**src/rtl/tt_scan_pkg.sv**
```systemverilog
// Shared widths, vector count and FSM state encoding for the truth-table scanner.
package tt_scan_pkg;

  localparam int VEC_W = 4;
  localparam int N_VEC = 16;
  localparam logic [VEC_W-1:0] IDX_LAST = 4'd15;

  typedef enum logic [1:0] {
    IDLE = 2'd0,
    HOLD = 2'd1,
    DONE = 2'd2
  } state_t;

endpackage

```
**src/rtl/tt_settle_timer.sv**
```systemverilog
// Settle-window counter: runs 0..SETTLE_CYCLES-1 while clear is low, pulsing tick on the last count.
module tt_settle_timer #(
  parameter int SETTLE_CYCLES = 2
) (
  input  logic clk,
  input  logic reset,
  input  logic clear,
  output logic tick
);

  localparam logic [3:0] LAST = 4'(SETTLE_CYCLES - 1);

  logic [3:0] cnt;

  assign tick = !clear && (cnt == LAST);

  always_ff @(posedge clk or posedge reset) begin
    if (reset) begin
      cnt <= 4'd0;
    end else if (clear || tick) begin
      cnt <= 4'd0;
    end else begin
      cnt <= cnt + 4'd1;
    end
  end

endmodule

```
**src/rtl/tt_scanner.sv**
```systemverilog
// Drives all 16 input vectors to a 4-in/1-out function, captures its truth table and compares it with EXPECTED.
// Optional first-mismatch reporting is enabled by defining TT_SCAN_FAILIDX_EN.
module tt_scanner
  import tt_scan_pkg::*;
#(
  parameter int               SETTLE_CYCLES = 2,
  parameter logic [N_VEC-1:0] EXPECTED      = 16'h7310
) (
  input  logic             clk,
  input  logic             reset,
  input  logic             start,
  input  logic             resp,
  output logic [VEC_W-1:0] vec,
  output logic             busy,
  output logic             done,
  output logic [N_VEC-1:0] table_o,
  output logic             pass
`ifdef TT_SCAN_FAILIDX_EN
  ,
  output logic             fail_valid,
  output logic [VEC_W-1:0] fail_idx
`endif
);

  state_t           state;
  logic [VEC_W-1:0] idx;
  logic             tick;

  // Timer is held at zero outside HOLD so every scan starts with a full window.
  tt_settle_timer #(
    .SETTLE_CYCLES(SETTLE_CYCLES)
  ) u_timer (
    .clk  (clk),
    .reset(reset),
    .clear(state != HOLD),
    .tick (tick)
  );

  always_ff @(posedge clk or posedge reset) begin
    if (reset) begin
      state   <= IDLE;
      idx     <= '0;
      vec     <= '0;
      busy    <= 1'b0;
      done    <= 1'b0;
      table_o <= '0;
      pass    <= 1'b0;
`ifdef TT_SCAN_FAILIDX_EN
      fail_valid <= 1'b0;
      fail_idx   <= '0;
`endif
    end else begin
      case (state)
        IDLE, DONE: begin
          if (start) begin
            state   <= HOLD;
            idx     <= '0;
            vec     <= '0;
            busy    <= 1'b1;
            done    <= 1'b0;
            table_o <= '0;
            pass    <= 1'b0;
`ifdef TT_SCAN_FAILIDX_EN
            fail_valid <= 1'b0;
            fail_idx   <= '0;
`endif
          end
        end
        HOLD: begin
          if (tick) begin
            table_o[idx] <= resp;
`ifdef TT_SCAN_FAILIDX_EN
            if (!fail_valid && (resp != EXPECTED[idx])) begin
              fail_valid <= 1'b1;
              fail_idx   <= idx;
            end
`endif
            if (idx == IDX_LAST) begin
              state <= DONE;
              busy  <= 1'b0;
              done  <= 1'b1;
              // The final sample is not yet in table_o, so splice it in for the compare.
              pass  <= ({resp, table_o[N_VEC-2:0]} == EXPECTED);
            end else begin
              idx <= idx + 4'd1;
              vec <= idx + 4'd1;
            end
          end
        end
        default: state <= IDLE;
      endcase
    end
  end

endmodule
```
**config.mk**
```make
export PLATFORM = ihp-sg13g2
export DESIGN_NAME = tt_scanner
export DESIGN_NICKNAME = d
export VERILOG_FILES = /design/src/rtl/tt_scan_pkg.sv /design/src/rtl/tt_settle_timer.sv /design/src/rtl/tt_scanner.sv
export SDC_FILE = /design/constraint.sdc
export NUM_CORES = 1
export LEC_CHECK = 0
export ABC_AREA = 0
export BUFFER_PORTS_ARGS = -buffer_cell sg13g2_buf_2
export CELL_PAD_IN_SITES_DETAIL_PLACEMENT = 1
export CELL_PAD_IN_SITES_GLOBAL_PLACEMENT = 2
export CORE_ASPECT_RATIO = 0.9
export CORE_MARGIN = 20
export CORE_UTILIZATION = 36
export CTS_CLUSTER_SIZE = 5
export DETAILED_ROUTE_END_ITERATION = 16
export PLACE_DENSITY = 0.77
export SYNTH_ARGS = -nofsm -noshare
export SYNTH_HDL_FRONTEND = slang
export SYNTH_SLANG_ARGS = --single-unit
```
**constraint.sdc**
```tcl
create_clock -name clk -period 1.45 [get_ports clk]
set_input_delay 0.145 -clock clk [delete_from_list [all_inputs] [get_ports clk]]
set_output_delay 0.145 -clock clk [all_outputs]
set_load 0.01 [all_outputs]
```
**ihp-sg13g2_excerpts/config.mk**
```make
# Some lines of ihp-sg13g2/config.mk
# A value set with ?= is a default, which the design's own settings replace.
export DONT_USE_CELLS += \
sg13g2_lgcp_1 \
sg13g2_sighold \
sg13g2_slgcp_1 \
sg13g2_dfrbp_2
export IO_PLACER_V ?= Metal2
export IO_PLACER_H ?= Metal3
export CORE_MARGIN ?= 17.5
export PLACE_DENSITY ?= 0.65
export MIN_ROUTING_LAYER    ?= Metal2
export MAX_ROUTING_LAYER    ?= Metal5
```
**ihp-sg13g2_excerpts/tech.lef**
```lef
# Some lines of ihp-sg13g2/lef/sg13g2_tech.lef
LAYER Metal1
  TYPE ROUTING ;
  DIRECTION HORIZONTAL ;
  PITCH 0.42 ;
  WIDTH 0.16 ;
END Metal1
LAYER Metal2
  TYPE ROUTING ;
  DIRECTION VERTICAL ;
  PITCH 0.48 ;
  WIDTH 0.20 ;
END Metal2
LAYER Metal3
  TYPE ROUTING ;
  DIRECTION HORIZONTAL ;
  PITCH 0.42 ;
  WIDTH 0.20 ;
END Metal3
LAYER Metal4
  TYPE ROUTING ;
  DIRECTION VERTICAL ;
  PITCH 0.48 ;
  WIDTH 0.20 ;
END Metal4
LAYER Metal5
  TYPE ROUTING ;
  DIRECTION HORIZONTAL ;
  PITCH 0.42 ;
  WIDTH 0.20 ;
END Metal5
# Some lines of ihp-sg13g2/lef/sg13g2_stdcell.lef
SITE CoreSite
  CLASS CORE ;
  SIZE 0.48 BY 3.78 ;
END CoreSite
```
**ihp-sg13g2_excerpts/setRC.tcl**
```tcl
# Some lines of ihp-sg13g2/setRC.tcl
# Resistance in kohm and capacitance in pF, per um of wire. Final timing uses extracted values instead.
set_layer_rc -layer Metal2 -resistance 2.53519E-03 -capacitance 1.69121E-04
set_layer_rc -layer Metal3 -resistance 1.54329E-03 -capacitance 1.82832E-04
set_layer_rc -layer Metal4 -resistance 6.31424E-04 -capacitance 1.66454E-04
set_layer_rc -layer Metal5 -resistance 6.84051E-04 -capacitance 8.57431E-05
set_wire_rc -signal -resistance 2.07259E-03 -capacitance 1.73072E-04
set_wire_rc -clock -resistance 2.48603E-03 -capacitance 1.44812E-04
```
**ihp-sg13g2_excerpts/cells.lib**
```liberty
/* An excerpt, not the whole library; the values are those that the flow read. Cells: for some kinds
   of gate, the type with the most instances after synthesis of run 1. Some cells of the worst setup
   path after synthesis of run 1 are included. Some of that path's arcs have their delay table, in
   full. Everything else is left out. */
/* ihp-sg13g2/lib/sg13g2_stdcell_typ_1p20V_25C.lib */
library (sg13g2_stdcell_typ_1p20V_25C) {
  delay_model : table_lookup;
  capacitive_load_unit (1,pf);
  leakage_power_unit : "1pW";
  time_unit : "1ns";
  voltage_unit : "1V";
  input_threshold_pct_fall : 50;
  input_threshold_pct_rise : 50;
  nom_temperature : 25;
  nom_voltage : 1.2;
  output_threshold_pct_fall : 50;
  output_threshold_pct_rise : 50;
  slew_lower_threshold_pct_fall : 20;
  slew_lower_threshold_pct_rise : 20;
  slew_upper_threshold_pct_fall : 80;
  slew_upper_threshold_pct_rise : 80;
  operating_conditions (sg13g2_stdcell_typ_1p20V_25C) {
    process : 1;
    temperature : 25;
    voltage : 1.2;
  }
  lu_table_template (TIMING_DELAY_7x7ds1) {
    variable_1 : input_net_transition;
    variable_2 : total_output_net_capacitance;
  }
  cell (sg13g2_buf_4) {
    area : 14.5152;
    pin (X) {
      direction : "output";
      function : "A";
      timing () {
        related_pin : "A";
        timing_sense : positive_unate;
        timing_type : combinational;
        cell_fall (TIMING_DELAY_7x7ds1) {
          index_1 ("0.0186, 0.0966, 0.174, 0.3294, 0.6408, 1.263, 2.5074");
          index_2 ("0.001, 0.0936, 0.156, 0.2592, 0.432, 0.72, 1.2");
          values ( \
            "0.0624446, 0.126646, 0.162059, 0.219971, 0.3164, 0.47678, 0.744084", \
            "0.0998451, 0.165055, 0.200625, 0.258456, 0.354944, 0.515315, 0.782426", \
            "0.124525, 0.191821, 0.227359, 0.285247, 0.381483, 0.541902, 0.809068", \
            "0.159644, 0.231784, 0.267445, 0.325087, 0.421314, 0.581694, 0.848629", \
            "0.206049, 0.287523, 0.324136, 0.381138, 0.476863, 0.636349, 0.903047", \
            "0.260422, 0.356317, 0.393672, 0.451581, 0.546171, 0.704788, 0.970741", \
            "0.316414, 0.433542, 0.476436, 0.536923, 0.632485, 0.792146, 1.05667" \
          );
        }
      }
    }
    pin (A) {
      direction : "input";
      capacitance : 0.00370215;
    }
  }
  cell (sg13g2_dfrbpq_1) {
    area : 48.9888;
    cell_leakage_power : 510.516;
    pin (Q) {
      direction : "output";
      function : "IQ";
      timing () {
        related_pin : "CLK";
        timing_sense : non_unate;
        timing_type : rising_edge;
        cell_fall (TIMING_DELAY_7x7ds1) {
          index_1 ("0.0186, 0.0966, 0.174, 0.3294, 0.6408, 1.263, 2.5074");
          index_2 ("0.001, 0.0234, 0.039, 0.0648, 0.108, 0.18, 0.3");
          values ( \
            "0.154285, 0.209118, 0.243731, 0.300859, 0.396453, 0.555453, 0.820278", \
            "0.191894, 0.246853, 0.281603, 0.338701, 0.434144, 0.593605, 0.857955", \
            "0.217177, 0.272107, 0.306819, 0.363899, 0.459339, 0.618299, 0.883161", \
            "0.253708, 0.308658, 0.343414, 0.400468, 0.495945, 0.654813, 0.919667", \
            "0.304544, 0.359502, 0.394272, 0.451322, 0.546755, 0.705678, 0.97054", \
            "0.373717, 0.428682, 0.463415, 0.520528, 0.615938, 0.774976, 1.03977", \
            "0.460282, 0.51517, 0.549932, 0.607023, 0.702482, 0.861511, 1.12629" \
          );
        }
      }
    }
    pin (CLK) {
      direction : "input";
      capacitance : 0.00276968;
    }
    pin (D) {
      direction : "input";
      capacitance : 0.00141962;
    }
    pin (RESET_B) {
      direction : "input";
      capacitance : 0.00508666;
    }
    ff (IQ,IQN) {
      clear : "RESET_B'";
      clocked_on : "CLK";
      next_state : "D";
    }
  }
  cell (sg13g2_inv_1) {
    area : 5.4432;
    cell_leakage_power : 63.0032;
    pin (Y) {
      direction : "output";
      function : "!(A)";
    }
    pin (A) {
      direction : "input";
      capacitance : 0.00286745;
    }
  }
  cell (sg13g2_o21ai_1) {
    area : 9.072;
    cell_leakage_power : 126.64;
    pin (Y) {
      direction : "output";
      function : "!((A1+A2)*B1)";
    }
    pin (A1) {
      direction : "input";
      capacitance : 0.00337155;
    }
    pin (A2) {
      direction : "input";
      capacitance : 0.0033406;
    }
    pin (B1) {
      direction : "input";
      capacitance : 0.00320963;
    }
  }
  cell (sg13g2_or2_1) {
    area : 9.072;
    pin (X) {
      direction : "output";
      function : "(A+B)";
      timing () {
        related_pin : "A";
        timing_sense : positive_unate;
        timing_type : combinational;
        cell_fall (TIMING_DELAY_7x7ds1) {
          index_1 ("0.0186, 0.0966, 0.174, 0.3294, 0.6408, 1.263, 2.5074");
          index_2 ("0.001, 0.0234, 0.039, 0.0648, 0.108, 0.18, 0.3");
          values ( \
            "0.0927283, 0.157376, 0.193404, 0.251186, 0.347438, 0.507274, 0.773598", \
            "0.122088, 0.187558, 0.223618, 0.281505, 0.377676, 0.537585, 0.803749", \
            "0.142595, 0.209748, 0.246085, 0.304107, 0.400403, 0.56034, 0.826462", \
            "0.172335, 0.242905, 0.279786, 0.338107, 0.434607, 0.594686, 0.861024", \
            "0.213307, 0.291009, 0.328787, 0.387454, 0.484162, 0.64445, 0.910705", \
            "0.26711, 0.357022, 0.396859, 0.456482, 0.553222, 0.713341, 0.979829", \
            "0.336375, 0.446058, 0.490839, 0.553883, 0.653295, 0.813734, 1.08136" \
          );
        }
      }
    }
    pin (A) {
      direction : "input";
      capacitance : 0.00246875;
    }
    pin (B) {
      direction : "input";
      capacitance : 0.00229712;
    }
  }
}
```
# [Cells and area after synthesis of run 1, for the excerpt's cell types]
[synth_cells_by_type] cell="dfrbpq_1" n=29 total_area_um2=1420.7
[synth_cells_by_type] cell="inv_1" n=24 total_area_um2=130.6
[synth_cells_by_type] cell="o21ai_1" n=23 total_area_um2=208.7
[synth_cells_by_type] cell="buf_4" n=2 total_area_um2=29.0
[synth_cells_by_type] cell="or2_1" n=1 total_area_um2=9.1
[synth_cells_by_type] cell="other types (21)" n=110 total_area_um2=1088.0
[synth_cells_by_type] cell="total" n=189 total_area_um2=2886.1

# [Slew, load and delay along the worst setup path after synthesis of run 1]
# Ideal clock, no wire load.
[synth_launch] path_kind="flip-flop to flip-flop" launch_clock_arrival_ns=0.0000
[synth_arcs] cell="dfrbpq_1" arc="CLK->Q" edges="rise->fall" input_slew_ns=0.0000 load_cap_pF=0.0111 arc_delay_ns=0.1699
[synth_arcs] cell="or2_1" arc="A->X" edges="fall->fall" input_slew_ns=0.0433 load_cap_pF=0.0036 arc_delay_ns=0.1094
[synth_arcs] cell="buf_4" arc="A->X" edges="fall->fall" input_slew_ns=0.0298 load_cap_pF=0.0252 arc_delay_ns=0.0846
[synth_arcs] cell="nor4_2" arc="C->Y" edges="fall->rise" input_slew_ns=0.0343 load_cap_pF=0.0241 arc_delay_ns=0.2353
[synth_arcs] cell="buf_8" arc="A->X" edges="rise->rise" input_slew_ns=0.2629 load_cap_pF=0.0305 arc_delay_ns=0.1510
[synth_arcs] cell="nand3_1" arc="B->Y" edges="rise->fall" input_slew_ns=0.0396 load_cap_pF=0.0031 arc_delay_ns=0.0733
[synth_arcs] cell="o21ai_1" arc="B1->Y" edges="fall->rise" input_slew_ns=0.0630 load_cap_pF=0.0014 arc_delay_ns=0.0414
[synth_capture] arrival_ns=0.8650 t_required_ns=1.3214 setup_slack_ns=0.4564

==> results of run 1 <==
==> registers in the layout (all words and copies together) (netlist names) <==
name,cells
busy,1
state,2
pass,1
done,1
table_o,16
idx,4
u_timer.cnt,4
==> stage by stage <==
step                power, mW  setup slack [ns]  hold slack, ns
detailed placement       2.70             0.267           0.286
global route             3.32             0.137           0.104
global placement         2.66             0.273           0.285
floorplan                2.34             0.456           0.241
CTS                      3.14             0.247           0.103
finish                   3.11             0.248           0.110
==> layout by cell type, fill, tap and decap left out <==
cell	Yosys	layout
a21o_1	1	1
a21oi_1	13	13
a22oi_1	17	17
and2_1	3	3
and4_1	1	1
buf_1	5	14
buf_2	2	26
buf_4	2	9
buf_8	3	1
dfrbpq_1	29	29
inv_1	24	27
nand2_1	12	12
nand2b_1	5	5
nand2b_2	2	2
nand3_1	9	9
nand4_1	2	2
nor2_1	17	17
nor2b_1	4	4
nor2b_2	2	2
nor3_1	3	3
nor4_1	4	4
nor4_2	2	2
o21ai_1	23	23
or2_1	1	1
or3_1	1	1
xor2_1	2	2
==> kinds of logic after synthesis <==
group	Yosys count
compound gates	54
xor+xnor	2
buf+inv	36
flops	29
simple gates	68
==> power breakdown <==
| group | internal, mW | switching, mW |
|---|---|---|
| Clock | 0.232 | 0.202 |
| Combinational | 0.428 | 0.718 |
| Sequential | 1.39 | 0.134 |
| Total | 2.05 | 1.05 |
==> worst min-delay path, cell delays in order <==
cell and delay (ns):
buf_2 0.07, nand2_1 0.04, o21ai_1 0.04
==> area by class of cell <==
class	instances	area [µm²]
clock buffer	9	131
clock inverter	3	16.3
multi-input combinational	124	1180
timing repair buffer	41	361
sequential	29	1420
inverter	24	131
fill	542	4230
==> final timing paths <==
kind                                              start                      end
worst max-delay path               state[1]$_DFFE_PP0P_       idx[3]$_DFFE_PP0P_
min in group asynchronous                         reset  table_o[12]$_DFFE_PP0P_
worst min register to register  table_o[15]$_DFFE_PP0P_  table_o[15]$_DFFE_PP0P_
worst max register to register     state[1]$_DFFE_PP0P_       idx[3]$_DFFE_PP0P_
max in group asynchronous                         reset   table_o[1]$_DFFE_PP0P_
worst min-delay path                               resp  table_o[15]$_DFFE_PP0P_
==> layer usage <==
layer / up-vias / global-route usage, % / share of wire, %
Metal5: - / 0 / 0
Metal4: 0 / 0 / 1.2
Metal3: 18 / 9.09 / 46
Metal2: 655 / 12.7 / 53
Metal1: 751 / - / -
==> results.txt, run 1 <==
largest family of logic cells by synthesized area - simple AND/OR/NAND/NOR gates
Post-CTS Setup Bufs - 0
Compound-Gate Fraction of Synth Area - 18.1%
simple-gate area share of the yosys netlist - 21.8%
P&R area growth vs syn - 12.3%
Bufs on Longest Clock Path - 2
share of cells above drive strength 1 - 18.3%
crit-path leading delay family - simple AND/OR/NAND/NOR gates
Initial Util - 38.7%
Worst path slowest cell - nor3_1
most used cell, CP - buf_1
final hold vios - 0
top post-synthesis cells by count - dfrbpq_1, inv_1, o21ai_1
final wirelength - 6150 µm
dpl cells - 218
Ant. Diodes - 0
Yosys top cell by area - dfrbpq_1
CP peak stage delay - 0.23 ns
die height - 125 µm
1st-iter DRT viols - 73
Post-Route Utilization - 43.4%
Clock Skew - 0.00356 ns
cts bufs inserted - 9
worst r2r path cells - 6
peak supply drop - 5.65 mV
status - finished clean
Routed WL per cell - 26.7 µm
Critical Path RT - 1.55 ns
root buffer cell - buf_4
Net count, final - 233
top-count cell post-synth - dfrbpq_1
cells after synthesis - 189
post-synthesis xor/xnor area fraction - 1.01%
final period utilization - 82.9%
Synth Cell Area - 2890 µm²
Hold Path Class - input port to flop
RSZ-0062 raised after global routing - false
hpwl dp - 4820 µm
Chip Width - 134 µm
initial antenna violation count - 0
TAP cells - 0
critical path cell sequence - nand2b_2, buf_1, buf_1, nor3_1, nand3_1, a21oi_1
CTS resizes - 0
DP Area - 3090 µm²
CTS Sinks - 29
first-pass GRT wire length - 9740 µm
GRT Util Overall - 5.36%
Worst R2R Setup Slack - 0.25 ns
number of global-route vias before repair - 1,522
min cycle time layout - 1.20 ns
hold path depth - 3
maximum clock rate - 832 MHz
Most used DFF post-synth - dfrbpq_1
# DRC - 0
mux cell area share after synthesis - 0%
syn_nets - 193
Crit path depth - 6
Slew @ Worst Pin - 0.400 ns
total length of routed Metal4 wires - 76 µm
largest net degree at the start of global routing - 9
mean cell area of the mapped netlist - 15.3 µm²
PortBufs - 26
top cell type's share of synthesized area - 49.2%
max-fanout violation count - 0
max_slew headroom - 84.0%
synth warn - 1
Pleak - 255 nW
Final Instance Area - 3240 µm²
Skew-Pair Late Insertion Delay - 0.22 ns
Routed Antenna Nets - 0
Final setup viols - 0
Routability Congestion - 0.488
Max Slew Vio Count - 0
total gr overflow - 0
row cnt - 21
crit path DAT - 1.30 ns
Setup TNS - 0 ns
CTS tree - done
critical path startpoint category - flop
endpoint class of the critical path - flop
Top Ports - 27
Final Non-Filler Cells - 230
synth unique cells - 26
Vias - 1,424
post-DR vias/cell - 6.19
Max-cap violations - 0
die area - 16,800 µm²
core area - 7470 µm²
first drt pass iteration count - 4
Worst Path Buf+Inv - 2
H-tree Lvls - 3
Area contributors post-synth - dfrbpq_1, o21ai_1, a22oi_1, inv_1, nor2_1
register bit total from synthesis - 29
Metal3 WL post-DR - 2840 µm
Seq/Total Area, Yosys - 49.2%
Metal2 WL - 3240 µm
Pwr Density - 959 nW/µm²
crit path kind - flop to flop
clock-pin slew on the worst setup and hold paths - 0.04 ns
worst-path fanout max - 6
# hold bufs at CTS - 0
Power figures use the tool's default switching activity.
==> run 2: changes to the inputs <==
- clock period: 1.45 -> 1.23 ns (I/O delays scaled with it)
==> run 2 against run 1 <==
  * Final area rose by 2.9%
  * First-iteration DRC count fell by 8.2%
  * Wire length rose by 4.6%
  * Total power rose by 20%
  * Final cell count rose by 5.7%
  * Sequential cell count did not move
  * Via count rose by 4.7%
  * Setup slack got worse by 0.14 ns
  * Worst hold slack got worse by 0.022 ns
  * Largest power group unchanged
  * Largest cell class unchanged
  * Die area did not move
  * Sequential power rose by 16%
==> results.txt, run 2 (synthesis gave the netlist of run 1 again) <==
share of cells above drive strength 1 - 18.9% (+0.67 points)
Final setup viols - 0 (unchanged)
top flop regs - table_o (16), idx (4), u_timer.cnt (4)
Post-Route Utilization - 44.6% (+1.2 points)
max-fanout violation count - 0 (unchanged)
PortBufs - 26 (unchanged)
Max Slew Vio Count - 0 (unchanged)
die height - 125 µm (unchanged)
Bufs on Longest Clock Path - 2 (unchanged)
P&R area growth vs syn - 15.5%
final wirelength - 6430 µm (+4.6%)
Clock Skew - 0.00394 ns (+0.000374 ns)
hpwl dp - 5120 µm (+6.1%)
commonest cells after routing, fill and taps aside - buf_2, dfrbpq_1, inv_1, o21ai_1, buf_1
Worst path slowest cell - dfrbpq_1
crit path DAT - 1.21 ns (-0.09 ns)
Net count, final - 246 (+5.6%)
pre-CTS WS - 0.126 ns (-0.141 ns)
critical path startpoint category - flop
initial antenna violation count - 0 (unchanged)
TAP cells - 0 (unchanged)
first-pass GRT wire length - 10,300 µm (+5.9%)
Vias - 1,491 (+4.7%)
number of global-route vias before repair - 1,610 (+5.8%)
Routability Congestion - 0.481 (-1.4%)
critical path cell sequence - nand2b_2, buf_1, or3_1, buf_1, a22oi_1, o21ai_1
most used cell, CP - buf_1
total gr overflow - 0 (unchanged)
final setup margin - 0.112 ns (-0.136 ns)
crit path kind - flop to flop
row cnt - 21 (unchanged)
cts bufs inserted - 9 (unchanged)
dpl cells - 231 (+6.0%)
Slew @ Worst Pin - 0.321 ns (-0.0794 ns)
first drt pass iteration count - 4 (unchanged)
CTS Sinks - 29 (unchanged)
RSZ-0062 raised after global routing - false
peak supply drop - 7.16 mV (+27%)
Most flops, register - table_o
# hold bufs at CTS - 0 (unchanged)
Ant. Diodes - 0 (unchanged)
Final Non-Filler Cells - 243 (+5.7%)
clock-pin slew on the worst setup and hold paths - 0.04 ns (about the same)
CTS tree - done
number of flip-flops in the largest register - 16 (unchanged)
final period utilization - 90.9% (+8.0 points)
crit-path leading delay family - buffers and inverters
maximum clock rate - 895 MHz (+7.6%)
Min Hold Slack - 0.0883 ns (-0.0218 ns)
Chip Width - 134 µm (unchanged)
Top Ports - 27 (unchanged)
largest net degree at the start of global routing - 9 (unchanged)
Routed Antenna Nets - 0 (unchanged)
Critical Path RT - 1.32 ns (-0.23 ns)
1st-iter DRT viols - 67 (-8.2%)
Final Instance Area - 3330 µm² (+2.9%)
Routed WL per cell - 26.5 µm (-1.0%)
die area - 16,800 µm² (unchanged)
post-DR vias/cell - 6.14 (-0.90%)
max_slew headroom - 87.2% (+3.2 points)
status - finished clean
Final Power - 3.73 mW (+20%)
Worst Path Buf+Inv - 2 (unchanged)
# DRC - 0 (unchanged)
worst-path fanout max - 8 (+2)
commonest non-fill, non-tap cell in the layout - buf_2
Pwr Density - 1120 nW/µm² (+17%)
core area - 7470 µm² (unchanged)
GRT Util Overall - 5.72% (+0.36 points)
min cycle time layout - 1.12 ns (-0.0844 ns)
Max-cap violations - 0 (unchanged)
H-tree Lvls - 3 (unchanged)
Pleak - 250 nW (-2.1%)
Setup TNS - 0 ns (unchanged)
Hold Path Class - input port to flop
final hold vios - 0 (unchanged)
Skew-Pair Late Insertion Delay - 0.23 ns (about the same)
Post-CTS Setup Bufs - 0 (unchanged)
CTS resizes - 0 (unchanged)
CP peak stage delay - 0.20 ns (-0.03 ns)
endpoint class of the critical path - flop
Initial Util - 38.7% (unchanged)
DP Area - 3190 µm² (+3.0%)
root buffer cell - buf_4
[run 2: cell count changes in the layout (fill, tap and decap cells not counted)]
cell,change
buf_8,-1
buf_1,+9
buf_4,+1
buf_2,+4
[run 2: worst paths after layout]
check | start | to | slack [ns] | cells after the start
worst max register to register | state[1]$_DFFE_PP0P_ | idx[2]$_DFFE_PP0P_ | 0.11 | 6
worst min register to register | pass$_DFFE_PP0P_ | pass$_DFFE_PP0P_ | 0.30 | 2
min in group asynchronous | reset | idx[1]$_DFFE_PP0P_ | 0.19 | 2
max in group asynchronous | reset | table_o[4]$_DFFE_PP0P_ | 0.67 | 4
worst min-delay path | resp | table_o[15]$_DFFE_PP0P_ | 0.09 | 3
worst max-delay path | state[1]$_DFFE_PP0P_ | idx[2]$_DFFE_PP0P_ | 0.11 | 6
[run 2: power by group]
| part | total [mW] | internal (mW) | switching (mW) |
|---|---|---|---|
| sequential | 1.78 | 1.64 | 0.143 |
| combinational | 1.44 | 0.541 | 0.898 |
| clock | 0.511 | 0.274 | 0.237 |
[run 2: layer usage]
layer   global-route usage, %  vias up  wire, µm  share of wire (%)
Metal1                      -      772         -                  -
Metal2                   13.1      705      3280                 51
Metal3                   10.1       14      3050                 47
Metal4                      0        0        97                1.5
Metal5                      0        -         0                  0
[run 2: final cells by class]
| cell class | instances | area (µm²) |
|---|---|---|
| flip-flops and latches | 29 | 1420 |
| inverters | 24 | 131 |
| fillers | 548 | 4140 |
| clock buffers | 9 | 131 |
| repair buffers | 54 | 454 |
| multi-input cells | 124 | 1180 |
| clock inverters | 3 | 16.3 |
[run 2: worst reg2reg max path: stages, from the launching register on]
cell      delay (ns)
dfrbpq_1        0.20
nand2b_2        0.10
buf_1           0.16
or3_1           0.15
buf_1           0.16
a22oi_1         0.11
o21ai_1         0.11
==> run 3: changes to the inputs <==
- CORE_ASPECT_RATIO: 0.9 -> 0.6
- HOLD_SLACK_MARGIN: default -> 0.02
==> run 3 against run 2 <==
  * First-iteration DRC count shrank 3.0%
  * Final cell count shrank 1.2%
  * Worst hold slack improved by 0.0023 ns
  * Critical endpoint is now table_o[12]$_DFFE_PP0P_
  * Total power down 0.57%
==> results.txt, run 3 (synthesis gave the netlist of run 1 again) <==
final setup margin - 0.101 ns (-0.0110 ns)
first drt pass iteration count - 4 (unchanged)
RSZ-0062 raised after global routing - false
P&R area growth vs syn - 14.4%
GRT Util Overall - 5.56% (-0.16 points)
Most flops, register - table_o
max_slew headroom - 89.0% (+1.8 points)
row cnt - 17 (-19%)
Worst R2R Setup Slack - 0.10 ns (about the same)
Critical Path RT - 1.32 ns (about the same)
Initial Util - 39.0% (+0.34 points)
Pwr Density - 1120 nW/µm² (+0.36%)
worst r2r path cells - 6 (unchanged)
cts bufs inserted - 9 (unchanged)
H-tree Lvls - 3 (unchanged)
final period utilization - 91.8% (+0.89 points)
largest net degree at the start of global routing - 9 (unchanged)
Routed Antenna Nets - 0 (unchanged)
PortBufs - 26 (unchanged)
TAP cells - 0 (unchanged)
clock-pin slew on the worst setup and hold paths - 0.04 ns (about the same)
# hold bufs at CTS - 0 (unchanged)
final wirelength - 6450 µm (+0.23%)
Hold Path Origin - resp
first-pass GRT wire length - 10,400 µm (+1.1%)
root buffer cell - buf_4
die height - 109 µm (-12%)
Routed WL per cell - 26.9 µm (+1.5%)
Ant. Diodes - 0 (unchanged)
DP Area - 3140 µm² (-1.5%)
Top Ports - 27 (unchanged)
hold endpoint - table_o[15]$_DFFE_PP0P_
Pleak - 246 nW (-1.7%)
Hold Path Class - input port to flop
endpoint class of the critical path - flop
Slew @ Worst Pin - 0.276 ns (-0.0446 ns)
top flop regs - table_o (16), idx (4), u_timer.cnt (4)
Final setup viols - 0 (unchanged)
min cycle time layout - 1.13 ns (+0.0110 ns)
Min Hold Slack - 0.0906 ns (+0.00234 ns)
r2r endpoint - table_o[12]$_DFFE_PP0P_
crit path kind - flop to flop
Clock Skew - 0.00612 ns (+0.00218 ns)
Vias - 1,453 (-2.5%)
pre-CTS WS - 0.0863 ns (-0.0400 ns)
Bufs on Longest Clock Path - 2 (unchanged)
hpwl dp - 5130 µm (+0.19%)
Final Instance Area - 3300 µm² (-0.93%)
status - finished clean
Skew-Pair Late Insertion Delay - 0.23 ns (about the same)
post-DR vias/cell - 6.05 (-1.3%)
worst-path fanout max - 7 (-1)
CTS tree - done
peak supply drop - 6.77 mV (-5.5%)
CTS Sinks - 29 (unchanged)
number of global-route vias before repair - 1,594 (-0.99%)
total gr overflow - 0 (unchanged)
Net count, final - 243 (-1.2%)
Max Slew Vio Count - 0 (unchanged)
hold path depth - 3 (unchanged)
maximum clock rate - 886 MHz (-0.97%)
r2r startpoint - u_timer.cnt[2]$_DFF_PP0_
critical path startpoint category - flop
1st-iter DRT viols - 65 (-3.0%)
initial antenna violation count - 0 (unchanged)
commonest cells after routing, fill and taps aside - dfrbpq_1, buf_2, inv_1, o21ai_1, buf_1
core area - 7400 µm² (-0.87%)
Max-cap violations - 0 (unchanged)
max-fanout violation count - 0 (unchanged)
Routability Congestion - 0.491 (+2.0%)
crit path DAT - 1.22 ns (about the same)
# DRC - 0 (unchanged)
die area - 17,000 µm² (+1.3%)
final hold vios - 0 (unchanged)
number of flip-flops in the largest register - 16 (unchanged)
Chip Width - 156 µm (+16%)
Final Power - 3.71 mW (-0.57%)
share of cells above drive strength 1 - 18.3% (-0.60 points)
Setup TNS - 0 ns (unchanged)
-- run 3: cell type report --
type,instances,area [µm²]
fillers,544,4100
flip-flops and latches,29,1420
multi-input cells,124,1180
repair buffers,51,423
clock buffers,9,131
inverters,24,131
clock inverters,3,16.3
-- run 3: worst max-delay path by stage --
stage	start	to	slack (ns)
6_report	u_timer.cnt[2]$_DFF_PP0_	table_o[12]$_DFFE_PP0P_	0.10
5_1_grt	u_timer.cnt[2]$_DFF_PP0_	table_o[13]$_DFFE_PP0P_	0.006
4_1_cts	u_timer.cnt[2]$_DFF_PP0_	table_o[12]$_DFFE_PP0P_	0.07
3_5_place_dp	u_timer.cnt[2]$_DFF_PP0_	table_o[12]$_DFFE_PP0P_	0.09
3_3_place_gp	u_timer.cnt[2]$_DFF_PP0_	table_o[12]$_DFFE_PP0P_	0.17
2_1_floorplan	u_timer.cnt[2]$_DFF_PP0_	table_o[2]$_DFFE_PP0P_	0.24
-- run 3: per-layer routing --
| layer | global-route usage (%) | routed length, µm | vias up |
|---|---|---|---|
| Metal1 | - | - | 764 |
| Metal2 | 12.4 | 3010 | 681 |
| Metal3 | 10.1 | 3400 | 8 |
| Metal4 | 0 | 41 | 0 |
| Metal5 | 0 | 0 | - |
-- run 3: critical path: stages (launching register included) --
cell      delay [ns]
dfrbpq_1        0.20
or2_1           0.19
nor4_2          0.15
buf_2           0.13
buf_1           0.16
a22oi_1         0.10
o21ai_1         0.06
-- run 3: timing repair --
action / CTS / global route
endpoints found under the setup margin: 0 / 9
setup buffers: 0 / 2
gates resized for setup: 0 / 0
-- run 3: power by group --
group          internal [mW]  switching [mW]
clock network          0.274           0.241
logic                  0.527           0.910
registers               1.64           0.120
total                   2.44            1.27
-- run 3: through the flow --
stage,util (%),std cells
global placement,42.4,226
floorplan,-,189
finish,44.6,240
CTS,44.4,238
detailed placement,42.4,226
global route,44.6,240
